**config.mk**
```make
export PLATFORM = ihp-sg13g2
export DESIGN_NAME = core_wb_reg_writer
export DESIGN_NICKNAME = d
export VERILOG_FILES = /design/src/rtl/core_wb_reg_writer.sv
export SDC_FILE = /design/constraint.sdc
export NUM_CORES = 1
export LEC_CHECK = 0
export ABC_CLOCK_PERIOD_IN_PS = 2550
export BUFFER_PORTS_ARGS = -buffer_cell sg13g2_buf_2
export CAP_MARGIN = 20
export CORE_MARGIN = 25
export CORE_UTILIZATION = 60
export DETAILED_ROUTE_END_ITERATION = 7
export HOLD_SLACK_MARGIN = 0.15
export PLACE_DENSITY = 0.86
export SLEW_MARGIN = 30
export SYNTH_ARGS = -nofsm -noshare
export SYNTH_HDL_FRONTEND = slang
export SYNTH_SLANG_ARGS = --single-unit
export TNS_END_PERCENT = 10
```
**constraint.sdc**
```tcl
create_clock -name clk -period 2.55 [get_ports clk]
set_input_delay 0.51 -clock clk [delete_from_list [all_inputs] [get_ports clk]]
set_output_delay 0.51 -clock clk [all_outputs]
set_load 0.05 [all_outputs]
```
**src/rtl/core_wb_reg_writer.sv**
```systemverilog
// Writeback driver for the register file's single write port. Single-cycle ALU
// results and buffered long-latency (load/div) results share one write per
// cycle. A 32-entry pending scoreboard tells ID which registers still await a
// long-latency write.
module core_wb_reg_writer #(
    parameter int unsigned FIFO_DEPTH = 2
) (
    input  logic                          clk,
    input  logic                          rst_n,
    input  logic                          alu_valid,
    output logic                          alu_ready,
    input  logic [4:0]                    alu_addr,
    input  logic [31:0]                   alu_data,
    input  logic                          lsu_valid,
    output logic                          lsu_ready,
    input  logic [4:0]                    lsu_addr,
    input  logic [31:0]                   lsu_data,
    input  logic                          issue_en,
    input  logic [4:0]                    issue_addr,
    input  logic [4:0]                    chk_0_addr,
    output logic                          chk_0_busy,
    input  logic [4:0]                    chk_1_addr,
    output logic                          chk_1_busy,
    output logic [4:0]                    write_addr,
    output logic [31:0]                   write_data,
    output logic                          write_en,
    output logic [$clog2(FIFO_DEPTH):0]   fifo_count
);

    localparam int unsigned PtrW = $clog2(FIFO_DEPTH);
    localparam int unsigned CntW = $clog2(FIFO_DEPTH) + 1;

    typedef struct packed {
        logic [4:0]  addr;
        logic [31:0] data;
    } entry_t;

    entry_t            mem_q [FIFO_DEPTH];
    entry_t            mem_d [FIFO_DEPTH];
    logic [PtrW-1:0]   wr_ptr_q, wr_ptr_d;
    logic [PtrW-1:0]   rd_ptr_q, rd_ptr_d;
    logic [CntW-1:0]   count_q, count_d;
    logic [31:0]       pending_q, pending_d;
    logic              write_en_q, write_en_d;
    logic [4:0]        write_addr_q, write_addr_d;
    logic [31:0]       write_data_q, write_data_d;

    logic              fifo_full;
    logic              fifo_empty;
    logic              push;
    logic              sel_pop;
    logic              sel_alu;
    entry_t            head;
    logic [4:0]        sel_addr;
    logic [31:0]       sel_data;

    assign fifo_full  = (count_q == CntW'(FIFO_DEPTH));
    assign fifo_empty = (count_q == '0);
    assign alu_ready  = !fifo_full;
    assign lsu_ready  = !fifo_full;
    assign head       = mem_q[rd_ptr_q];

    // Push is refused while full, so a push never meets a forced full-FIFO pop.
    assign push    = lsu_valid && !fifo_full;
    assign sel_alu = !fifo_full && alu_valid;
    assign sel_pop = fifo_full || (!alu_valid && !fifo_empty);

    assign sel_addr = sel_pop ? head.addr : alu_addr;
    assign sel_data = sel_pop ? head.data : alu_data;

    assign chk_0_busy = pending_q[chk_0_addr];
    assign chk_1_busy = pending_q[chk_1_addr];

    assign write_en   = write_en_q;
    assign write_addr = write_addr_q;
    assign write_data = write_data_q;
    assign fifo_count = count_q;

    // FIFO next state: tail write on push, head advance on pop.
    always_comb begin
        mem_d    = mem_q;
        wr_ptr_d = wr_ptr_q;
        rd_ptr_d = rd_ptr_q;
        count_d  = count_q;
        if (push) begin
            mem_d[wr_ptr_q] = '{addr: lsu_addr, data: lsu_data};
            wr_ptr_d        = wr_ptr_q + PtrW'(1);
        end
        if (sel_pop) begin
            rd_ptr_d = rd_ptr_q + PtrW'(1);
        end
        unique case ({push, sel_pop})
            2'b10:   count_d = count_q + CntW'(1);
            2'b01:   count_d = count_q - CntW'(1);
            default: count_d = count_q;
        endcase
    end

    // Write-port next state: register 0 items are consumed without a write.
    always_comb begin
        write_en_d   = (sel_pop || sel_alu) && (sel_addr != 5'd0);
        write_addr_d = write_addr_q;
        write_data_d = write_data_q;
        if (write_en_d) begin
            write_addr_d = sel_addr;
            write_data_d = sel_data;
        end
    end

    // Scoreboard next state: a pop clears its register, an issue sets (set wins).
    always_comb begin
        pending_d = pending_q;
        if (sel_pop) begin
            pending_d[head.addr] = 1'b0;
        end
        if (issue_en && (issue_addr != 5'd0)) begin
            pending_d[issue_addr] = 1'b1;
        end
        pending_d[0] = 1'b0;
    end

    // Control state with synchronous active-low reset.
    always_ff @(posedge clk) begin
        if (!rst_n) begin
            wr_ptr_q     <= '0;
            rd_ptr_q     <= '0;
            count_q      <= '0;
            pending_q    <= '0;
            write_en_q   <= 1'b0;
            write_addr_q <= '0;
            write_data_q <= '0;
        end else begin
            wr_ptr_q     <= wr_ptr_d;
            rd_ptr_q     <= rd_ptr_d;
            count_q      <= count_d;
            pending_q    <= pending_d;
            write_en_q   <= write_en_d;
            write_addr_q <= write_addr_d;
            write_data_q <= write_data_d;
        end
    end

    // FIFO storage; no reset needed since the pointers gate what is valid.
    always_ff @(posedge clk) begin
        mem_q <= mem_d;
    end

endmodule

```
# Word level (Yosys, flattened, before mapping)
# Index checks and enable logic that the tools add are counted.
dict set report totals {
  ff_bits 148
  input_bits 94
  out_inout_bits 44
  elab_cells 69
}
dict set report classes {
  addsub 4
  n_lt_le_gt_ge 9
  n_eq_ne 3
  n_mux 19
  n_bitwise 5
  reduce_logical 17
}
# operator count
set op_table {}
lappend op_table {{37-bit two-way mux} 4}
lappend op_table {{32-bit two-way mux} 3}
lappend op_table {{74-bit bitwise mux} 1}
lappend op_table {{37-bit demux with 1-bit select} 1}
lappend op_table {{32-bit AND} 1}
lappend op_table {{32-bit NOT} 1}
lappend op_table {{32-bit bitwise OR} 1}
lappend op_table {{5-bit by 6-bit less-than comparator with 1-bit output, second input constant} 4}
lappend op_table {{1-bit binary-select mux with 5-bit select} 2}
lappend op_table {{1-bit demux with 5-bit select} 2}
lappend op_table {{5-bit by 1-bit >= comparator with 1-bit output, second input constant} 2}
lappend op_table {{5-bit nonzero test} 2}
lappend op_table {{1-bit logical AND} 8}
lappend op_table {{5-bit two-way mux} 1}
lappend op_table {{2-bit == test, second input constant} 2}
lappend op_table {{2-bit >= comparator, second input constant} 2}
lappend op_table {{1-bit two-way mux} 4}
lappend op_table {{1-bit NOT with 2-bit output} 2}
lappend op_table {{2-bit case mux with 2 select lines} 1}
lappend op_table {{1-bit logical NOT} 3}
lappend op_table {{1-bit adder, second input constant} 2}
lappend op_table {{2-bit by 1-bit adder with 2-bit output, second input constant} 1}
lappend op_table {{2-bit by 1-bit == test with 1-bit output, second input constant} 1}
lappend op_table {{2-bit logical NOT} 1}
lappend op_table {{other kinds (4)} 5}

# Depth between registers and ports, before layout
# Gate-level depths: netlist of the first run.
dict set report logic_depth {
  word_depth 13
  mapped_depth 9
  depth_no_buf 5
}

# Least setup slack after synthesis of the first run
# No wires, ideal clock.
dict set report synth_path {
  path_type {input-to-output}
  from {input chk_0_addr[1]}
  to {output chk_0_busy}
  t_arrival_ns 1.672
  required_ns 2.040
  path_slack_ns 0.368
  stages 6
  path_buffers 1
  cell_sequence {buf_2 -> mux4_1 -> nor3_1 -> o21ai_1 -> nand2_1 -> nor4_1}
}
dict set report synth_via {
  elab_chain_len 2
}
# element line
set synth_lines {}
lappend synth_lines {{start, declared} 20} ;# input logic [4:0] chk_0_addr,
lappend synth_lines {{1-bit binary-select mux with 5-bit select} 71} ;# assign chk_0_busy = pending_q[chk_0_addr];
lappend synth_lines {{1-bit two-way mux (not written as such)} 71}
lappend synth_lines {{end, declared} 21} ;# output logic chk_0_busy,
# No other way between the ends. The select of a mux whose other input is x is not followed.

# Final worst setup path of the first run
# Same ends and word-level chain as after synthesis.

==> results of run 1 <==
[Yosys cell counts (9+ instances only)]
cell type / instances / share of area
o21ai_1: 63 / 0.040
buf_1: 19 / 0.0097
mux4_1: 14 / 0.038
nand4_1: 35 / 0.027
nor2_1: 26 / 0.013
nor3_1: 12 / 0.0077
mux2_1: 145 / 0.19
buf_8: 12 / 0.020
a22oi_1: 15 / 0.011
a21oi_1: 28 / 0.018
inv_1: 10 / 0.0038
buf_2: 17 / 0.011
nor4_1: 9 / 0.0069
dfrbpq_1: 147 / 0.51
nand2b_1: 17 / 0.011
nand2_1: 76 / 0.039
buf_4: 11 / 0.011
[tightest hold or removal path, cell delays in order, from the launching register on]
cell	delay [ps]
dfrbpq_1	170
nand4_1	40
o21ai_1	40
[how the worst min path moves through the flow]
| stage | depth (start not counted) | end | startpoint | slack (ps) |
|---|---|---|---|---|
| after global placement | 2 | write_data[6] | write_data[6] | 280 |
| after global routing | 2 | write_data[9] | write_data[9] | 300 |
| after detailed placement | 2 | write_data[29] | write_data[29] | 280 |
| after CTS | 2 | write_data[29] | write_data[29] | 290 |
| after floorplan | 2 | pending_q[26] | pending_q[26] | 290 |
| final | 2 | write_data[29] | write_data[29] | 290 |
[per-stage QoR]
stage               power [mW]  instances  worst slack (ps)    util
floorplan                4.449        845             367.7       -
global placement         4.627        984             553.8  0.6964
detailed placement       4.660        984             511.0  0.6964
CTS                      7.350       1046             505.6  0.7644
global route             7.559       1046             410.5  0.7644
finish                   7.334       1046             494.4  0.7644
[routing by layer]
metal   vias up  track usage  wire length [um]  part of all wire
Metal5        -            0                 0                 0
Metal4        0     0.003058              1493             0.050
Metal1     3189            -                 -                 -
Metal2     2780       0.2514             16160              0.54
Metal3      217       0.1419             12410              0.41
[power breakdown]
group	total [mW]	internal (mW)	switching [mW]
sequential	3.71	3.57	0.146
combinational	0.945	0.458	0.486
clock	2.68	1.87	0.804
[registers in the layout, indices dropped and copies added, names as in the netlist]
name        flops
fifo_count      2
mem_q          74
pending_q      31
rd_ptr_q        1
wr_ptr_q        1
write_addr      5
write_data     32
write_en        1
[kinds of logic (layout without fill, tap and decap cells)]
logic type / Yosys count / after routing / share of synthesized area
mux: 160 / 160 / 0.2240
flops: 147 / 147 / 0.5065
compound gates: 110 / 110 / 0.07347
xor+xnor: 4 / 4 / 0.004084
simple gates: 205 / 205 / 0.1263
buf+inv: 72 / 273 / 0.06509
other cells: 1 / 147 / 0.0005105
[area by class of cell]
class	count	share of cell area
Tie cell	147	0.06028
Sequential cell	147	0.4069
Clock inverter	13	0.003998
Timing Repair Buffer	201	0.09699
Clock buffer	49	0.08499
Multi-Input combinational cell	479	0.3438
Inverter	10	0.003076
==> reports/results.txt, run 1 <==
Max-slew violation count = 0
WHS = 286.2 ps
Clk pin slew, worst setup/hold paths = 20 ps
Post-CTS setup repair buffer count = 0
Setup_tns = 0 ps
Largest delay share family, worst path = buffers and inverters
Worst R2R End = write_data[24]
Power Density = 414.4 nW/um^2
Final RePlAce weighted congestion = 0.5217
Diodes inserted = 0
# clock sinks = 147
Reg-to-reg slack, setup = 800 ps
Via density = 5.914
Post-synthesis register bit count = 147
Post-DP HPWL = 23010 um
Residual DRC = 0
Hold Crit Class = reg2reg
CP Max Fanout = 6
Drt total wl = 30070 um
Tcrit/Tclk final = 0.8061
Crit start category = input pin
Tmin final = 2056 ps
Max-Cap Viols = 0
# H-tree levels = 5
DR pass1 iterations = 5
Critical path cell sequence = buf_2 -> buf_1 -> mux4_1 -> nor3_1 -> o21ai_1 -> nand2_1 -> nor4_1 -> buf_2
ANT nets after route = 0
Vias in the first global route = 6284
Starting Density = 0.6141
Reg area = 7201 sq um
Setup crit end = chk_0_busy
Die X = 203.9 um
Gr usage total = 0.09599
Fin Clk Skew = 5.090 ps
CTS tree = done
Post-Syn Area = 14220 sq um
Latest clock arrival within the worst-skew pair = 370 ps
DRT iter0 DRCs = 402
Fin. Hold Viols = 0
Run status = finished with violations
CTS root buf = buf_8
DR vias = 6186
Largest net degree at the start of global routing = 17
CTS max path bufs = 3
CP startpoint = chk_0_addr[1]
Fill cell count = 902
CTS resizes = 0
Cell count after synthesis = 699
Max-fanout violation count = 1
Gr ovfl total = 0
Die ar. = 41590 sq um
Final Instance Area = 17700 sq um
RR Startpoint = fifo_count[1]
Number of antenna violations at the first check in global routing = 0
I/O Pins = 138
WP buf/inv = 3
Most frequent cells in the layout = dfrbpq_1, tiehi, mux2_1
RSZ-0062 raised after global routing = no
Nets = 1129
Worst Path Arrival = 1550 ps
Routed len/inst = 28.75 um
WS Path Type = in2out
Failing checks = max-fanout violations
CTS Hold Buffers Added = 0
Crit-path slowest cell = buf_1
Worst vdd ir = 7.197 mV
Sequential share of the synthesized area = 0.5065
Leak = 480.6 nW
CTS Buf Count = 49
CP Capture Type = output pin
Relative max-transition margin = 0.7967
Cell depth of the worst setup path = 8
Die height = 203.9 um
Crit-path max cell delay = 210 ps
Synthesis-to-finish area growth = 24.48%
Fmax = 0.4865 GHz
Avg Inst Size Synth = 20.34 sq um
Netlist cell types = 35
Worst slew pin tran = 509.8 ps
First-pass GRT wire length = 45180 um
DP Area = 16120 sq um
Yosys warns = 1
Reg2Reg Depth = 8
Floorplan Core Area = 23150 sq um
Top_reg_cell synth = dfrbpq_1
Footprint of the multi-input gates = 6084 sq um
# setup viols final = 0
Required time of the critical path = 2040 ps
I/O Buffers = 137
Worst path most repeated cell = buf_2
Fraction of layout cells with a size suffix above 1 = 0.1845
Row cnt = 40
Tapcells = 0
No activity file was read; power rests on OpenSTA's default activity.
==> run 2, diff against run 1 <==
Settings changed: ABC_CLOCK_PERIOD_IN_PS 2550 to 2000, CORE_UTILIZATION 60 to 57, PLACE_DENSITY 0.86 to 0.82.
Clock period 2.55 ns to 2 ns, I/O delays scaled along.
==> run 2 against run 1 <==
Largest power group unchanged. Sequential power rose by 27%. Count of clock-buffer cells in the layout is the same. Non-clock buffer count up 6. Worst setup slack lost 240 ps. Largest cell class unchanged. The run still ends with max-fanout violations unresolved.
==> reports/results.txt, run 2 (same netlist as run 1, synthesis figures left out) <==
Failing checks = max-fanout violations (unchanged)
CTS tree = done (unchanged)
Fin. Hold Viols = 0 (unchanged)
Max-fanout violation count = 1 (unchanged)
First-pass GRT wire length = 44520 um (was 45180 um)
DRT iter0 DRCs = 365 (was 402)
Clk pin slew, worst setup/hold paths = 30 ps (was 20 ps)
Tapcells = 0 (unchanged)
Worst path most repeated cell = buf_2 (unchanged)
Post-CTS setup repair buffer count = 0 (unchanged)
Worst vdd ir = 9.768 mV (was 7.197 mV)
Diodes inserted = 0 (unchanged)
Routed len/inst = 28.28 um (was 28.75 um)
Row cnt = 41 (was 40)
CTS Buf Count = 49 (unchanged)
Die ar. = 43240 sq um (was 41590 sq um)
CTS root buf = buf_8 (unchanged)
CTS max path bufs = 3 (unchanged)
Post-DP HPWL = 23060 um (was 23010 um)
Die height = 207.9 um (was 203.9 um)
Fin Clk Skew = 7.037 ps (was 5.090 ps)
CTS resizes = 0 (unchanged)
Most frequent cells in the layout = dfrbpq_1, tiehi, buf_2 (was dfrbpq_1, tiehi, mux2_1)
RR Startpoint = rd_ptr_q (was fifo_count[1])
Non-Filler Instances = 1052 (was 1046)
Metal3 wire len = 12220 um (was 12410 um)
# clock sinks = 147 (unchanged)
Largest net degree at the start of global routing = 17 (unchanged)
CTS Hold Buffers Added = 0 (unchanged)
I/O Buffers = 137 (unchanged)
Vias in the first global route = 6392 (was 6284)
Crit start category = input pin (unchanged)
Critical path cell sequence = buf_2 -> buf_2 -> mux4_1 -> nor3_1 -> o21ai_1 -> nand2_1 -> nor4_1 -> buf_2 (was buf_2 -> buf_1 -> mux4_1 -> nor3_1 -> o21ai_1 -> nand2_1 -> nor4_1 -> buf_2)
Relative max-transition margin = 0.8329 (was 0.7967)
Final RePlAce weighted congestion = 0.5209 (was 0.5217)
Fmax = 0.5731 GHz
Metal2 wire length = 16220 um (was 16160 um)
ANT nets after route = 0 (unchanged)
Via density = 5.781 (was 5.914)
WS Path Type = in2out (unchanged)
End of the worst hold path = mem_q[44] (was write_data[29])
Crit-path max cell delay = 220 ps (was 210 ps)
Max FFs per register = 74 (unchanged)
I/O Pins = 138 (unchanged)
Worst slew pin tran = 419.1 ps (was 509.8 ps)
Floorplan Core Area = 24400 sq um (was 23150 sq um)
Max-Cap Viols = 0 (unchanged)
Tcrit/Tclk final = 0.8725
DR pass1 iterations = 4 (was 5)
Power Density = 526.8 nW/um^2 (was 414.4 nW/um^2)
Number of antenna violations at the first check in global routing = 0 (unchanged)
Reg2Reg Depth = 8 (unchanged)
Hold path depth = 2 (unchanged)
Tmin final = 1745 ps
Reg-to-reg slack, setup = 310 ps (was 800 ps)
Residual DRC = 0 (unchanged)
Largest register by flop count = mem_q (unchanged)
Gr ovfl total = 0 (unchanged)
Latest clock arrival within the worst-skew pair = 370 ps (about the same)
Hold Path Origin = lsu_data[7] (was write_data[29])
Die X = 207.9 um (was 203.9 um)
# setup viols final = 0 (unchanged)
Dpl cells = 990 (was 984)
Gr usage total = 0.09203 (was 0.09599)
WL Metal4 = 1305 um (was 1493 um)
Leak = 540.9 nW (was 480.6 nW)
Worst R2R End = write_data[21] (was write_data[24])
Synthesis-to-finish area growth = 25.06% (was 24.48%)
Drt total wl = 29750 um (was 30070 um)
Nets = 1135 (was 1129)
Starting Density = 0.5827 (was 0.6141)
RSZ-0062 raised after global routing = no (unchanged)
DR vias = 6082 (was 6186)
Fraction of layout cells with a size suffix above 1 = 0.1939 (was 0.1845)
Crit-path slowest cell = mux4_1 (was buf_1)
Max-slew violation count = 0 (unchanged)
CP Capture Type = output pin (unchanged)
Fill cell count = 1063 (was 902)
Setup_tns = 0 ps (unchanged)
Run status = finished with violations (unchanged)
Required time of the critical path = 1600 ps (was 2040 ps)
# H-tree levels = 5 (unchanged)
CP Max Fanout = 8 (was 6)
Final core utilization = 0.7287 (was 0.7644)
Hold Crit Class = in2reg (was reg2reg)
Worst Path Arrival = 1340 ps (was 1550 ps)
-- run 2: final cells by class --
type / instances / area [sq um] / area share
multi-input combinational: 479 / 6084 / 0.3421
tie: 147 / 1067 / 0.06000
inverter: 10 / 54.43 / 0.003061
clock inverter: 13 / 70.76 / 0.003980
clock buffer: 49 / 1504 / 0.08459
timing repair buffer: 207 / 1800 / 0.1012
sequential: 147 / 7201 / 0.4050
-- run 2: worst max-delay path by stage --
| stage | endpoint | from | slack, ps | cells past startpoint |
|---|---|---|---|---|
| 5_1_grt | chk_0_busy | pending_q[29] | 160 | 6 |
| 2_1_floorplan | chk_0_busy | chk_0_addr[1] | 40 | 6 |
| 3_3_place_gp | chk_1_busy | chk_1_addr[1] | 280 | 8 |
| 3_5_place_dp | chk_1_busy | chk_1_addr[1] | 260 | 8 |
| 6_report | chk_1_busy | chk_1_addr[1] | 260 | 8 |
| 4_1_cts | chk_1_busy | chk_1_addr[1] | 260 | 8 |
-- run 2: through the flow --
step	area (sq um)	setup slack, ps	hold WS (ps)	total power [mW]
final	17780	255.0	227.2	9.366
after global routing	17780	159.4	191.7	9.660
after CTS	17780	258.7	199.6	9.391
after detailed placement	16210	264.1	282.3	5.954
after global placement	16210	284.9	277.3	5.919
after floorplan	15280	37.66	291.6	5.672
-- run 2: routing by layer --
layer | vias to the layer above | part of all wire | global-route usage
Metal1 | 3186 | - | -
Metal2 | 2731 | 0.54 | 0.2358
Metal3 | 163 | 0.41 | 0.1381
Metal4 | 2 | 0.044 | 0.005667
Metal5 | - | 0.00040 | 0
-- run 2: worst max-delay path, delay by kind of cell --
kind,cells,cell delay [ps]
compound gates,1,90
buf+inv,3,380
mux,1,220
simple gates,3,250
-- run 2: where the power goes --
| part | internal [mW] | switching [mW] | total [mW] |
|---|---|---|---|
| clock | 2.39 | 1.04 | 3.43 |
| sequential | 4.55 | 0.180 | 4.73 |
| combinational | 0.593 | 0.620 | 1.21 |
==> run 3, diff against run 2 <==
--- a/config.mk
+++ b/config.mk
@@ -10,3 +10,3 @@
 export CAP_MARGIN = 20
-export CORE_MARGIN = 25
+export CORE_MARGIN = 22
 export CORE_UTILIZATION = 57
==> constraint.sdc (replaced) <==
create_clock -name clk -period 2 [get_ports clk]
set_input_delay 0.1 -clock clk [delete_from_list [all_inputs] [get_ports clk]]
set_output_delay 0.1 -clock clk [all_outputs]
set_load 0.05 [all_outputs]
==> run 3 against run 2 <==
The run still ends with max-fanout violations unresolved. Global-route usage is 1.7 points higher. First-iteration DRC count is 57% higher. Die area is 5.7% lower. Count of clock-buffer cells in the layout stayed put. Cell count is 8.3% higher. Worst setup slack worse by 160 ps. Critical endpoint is now write_data[19]. Largest power group unchanged.
==> reports/results.txt, run 3 (same netlist as run 1, synthesis figures left out) <==
Metal2 wire length = 18570 um (was 16220 um)
First-pass GRT wire length = 51260 um (was 44520 um)
CP Max Fanout = 8 (unchanged)
Die height = 201.9 um (was 207.9 um)
Max-slew violation count = 0 (unchanged)
Die X = 201.9 um (was 207.9 um)
Crit start category = flip-flop (was input pin)
Drt total wl = 33470 um (was 29750 um)
Max-Cap Viols = 0 (unchanged)
Gr ovfl total = 0 (unchanged)
Critical path cell sequence = buf_1 -> buf_1 -> buf_1 -> mux2_1 -> mux2_1 -> nand2_1 -> dlygate4sd3_1 -> o21ai_1 (was buf_2 -> buf_2 -> mux4_1 -> nor3_1 -> o21ai_1 -> nand2_1 -> nor4_1 -> buf_2)
Fill cell count = 892 (was 1063)
Required time of the critical path = 2250 ps (was 1600 ps)
Reg-to-reg slack, setup = 100 ps (was 310 ps)
WS Path Type = reg2reg (was in2out)
Starting Density = 0.5827 (unchanged)
Fin. Hold Viols = 0 (unchanged)
Metal3 wire len = 13090 um (was 12220 um)
Die ar. = 40780 sq um (was 43240 sq um)
Run status = finished with violations (unchanged)
Number of antenna violations at the first check in global routing = 0 (unchanged)
Largest register by flop count = mem_q (unchanged)
Clock network power share = 0.362 (was 0.366)
Latest clock arrival within the worst-skew pair = 370 ps (about the same)
Reg2Reg Depth = 8 (unchanged)
Gr usage total = 0.1092 (was 0.09203)
Residual DRC = 0 (unchanged)
Post-DP HPWL = 22880 um (was 23060 um)
CP Capture Type = flip-flop (was output pin)
Final RePlAce weighted congestion = 0.5440 (was 0.5209)
Psw = 1.939 mW (was 1.838 mW)
WL Metal4 = 1794 um (was 1305 um)
Most frequent cells in the layout = dfrbpq_1, tiehi, mux2_1, buf_2, dlygate4sd3_1 (was dfrbpq_1, tiehi, buf_2)
Crit-path slowest cell = dlygate4sd3_1 (was mux4_1)
Tcrit/Tclk final = 0.9524 (was 0.8725)
Sw frac = 0.2028 (was 0.1962)
Synthesis-to-finish area growth = 35.09% (was 25.06%)
WP buf/inv = 4 (was 3)
RSZ-0062 raised after global routing = no (unchanged)
Power Density = 497.8 nW/um^2 (was 526.8 nW/um^2)
CTS Buf Count = 49 (unchanged)
ANT nets after route = 0 (unchanged)
Hold Path Origin = alu_addr[0] (was lsu_data[7])
Tmin final = 1905 ps (was 1745 ps)
I/O Buffers = 137 (unchanged)
Fin Clk Skew = 7.990 ps (was 7.037 ps)
Cell-internal power = 7.623 mW (was 7.528 mW)
Clk pin slew, worst setup/hold paths = 30 ps (about the same)
DR vias = 6865 (was 6082)
Largest net degree at the start of global routing = 17 (unchanged)
Max FFs per register = 74 (unchanged)
Vias in the first global route = 7039 (was 6392)
Floorplan Core Area = 24400 sq um (unchanged)
Fraction of layout cells with a size suffix above 1 = 0.1756 (was 0.1939)
Row cnt = 41 (unchanged)
Setup_tns = 0 ps (unchanged)
Crit-path max cell delay = 380 ps (was 220 ps)
Worst vdd ir = 8.671 mV (was 9.768 mV)
RR Startpoint = rd_ptr_q (unchanged)
Comb power frac = 0.141 (was 0.130)
Worst R2R End = write_data[19] (was write_data[21])
Fin worst setup slack = 95.11 ps (was 255.0 ps)
Worst Path Arrival = 2150 ps (was 1340 ps)
# setup viols final = 0 (unchanged)
# H-tree levels = 5 (unchanged)
End of the worst hold path = write_data[11] (was mem_q[44])
Flop pwr share = 0.497 (was 0.505)
Worst path most repeated cell = buf_1 (was buf_2)
Nets = 1222 (was 1135)
CTS max path bufs = 3 (unchanged)
DR pass1 iterations = 5 (was 4)
Pre-CTS WS = 418.2 ps (was 264.1 ps)
Hold Crit Class = in2reg (unchanged)
DRT iter0 DRCs = 574 (was 365)
CTS tree = done (unchanged)
Fmax = 0.5250 GHz (was 0.5731 GHz)
Largest delay share family, worst path = buffers and inverters (unchanged)
Leak = 499.1 nW (was 540.9 nW)
Tapcells = 0 (unchanged)
Failing checks = max-fanout violations (unchanged)
Relative max-transition margin = 0.7593 (was 0.8329)
Hold path depth = 7 (was 2)
Worst slew pin tran = 603.4 ps (was 419.1 ps)
Diodes inserted = 0 (unchanged)
Routed len/inst = 29.39 um (was 28.28 um)
Via density = 6.027 (was 5.781)
# clock sinks = 147 (unchanged)
CTS root buf = buf_8 (unchanged)
Total Power = 9.562 mW (was 9.366 mW)
Max-fanout violation count = 1 (unchanged)
I/O Pins = 138 (unchanged)
-- run 3: repair_timing --
item | CTS | global route
resized for setup | 0 | 3
endpoints found under the hold margin | 145 | 0
setup buffers | 0 | 0
hold buffers | 91 | 0
endpoints found under the setup margin | 0 | 2
-- run 3: final cells by class --
cell class                 instances  area, sq um  share of cell area
clock inverter                    13        70.76            0.003684
sequential                       147         7201              0.3749
multi-input combinational        479         6087              0.3169
timing repair buffer             294         3222              0.1678
clock buffer                      49         1504             0.07831
inverter                          10        54.43            0.002834
tie                              147         1067             0.05555
-- run 3: worst register-to-register path: cells and delay by family, from the launching register on --
kind                   cells  stage delay, ps
buffers and inverters      4            1120
multiplexers               2             350
flip-flops                 1             230
AND/OR/NAND/NOR            1              50
AO/OA/AOI/OAI              1              50
-- run 3: worst max path at each step --
stage | startpoint | endpoint | slack [ps] | cells past startpoint
finish | rd_ptr_q | write_data[19] | 100 | 8
global route | rd_ptr_q | write_data[19] | 10 | 8
CTS | fifo_count[1] | write_data[2] | 70 | 9
detailed placement | fifo_count[1] | write_data[6] | 420 | 8
global placement | fifo_count[1] | mem_q[21] | 500 | 4
floorplan | fifo_count[0] | write_data[10] | 620 | 9
-- run 3: metrics by stage --
stage	hold WS (ps)	util	cell area, sq um	instances
finish	281.0	0.7872	19210	1139
global route	269.6	0.7872	19210	1139
CTS	269.1	0.7869	19200	1139
detailed placement	283.6	0.6614	16140	986
global placement	280.4	0.6614	16140	986
floorplan	229.2	-	15280	845
-- run 3: power groups by stage --
stage / Sequential, mW / Combinational [mW] / Clock [mW]
global route: 4.79 / 1.44 / 3.61
CTS: 4.75 / 1.31 / 3.44
detailed placement: 4.77 / 1.18 / 0
global placement: 4.77 / 1.16 / 0
floorplan: 4.83 / 0.847 / 0
finish: 4.75 / 1.35 / 3.46
-- run 3: routing by layer --
metal / track usage / part of all wire / vias up
Metal5: 0 / 0.00039 / -
Metal4: 0.007632 / 0.054 / 6
Metal3: 0.1518 / 0.39 / 264
Metal2: 0.2947 / 0.55 / 3215
Metal1: - / - / 3380
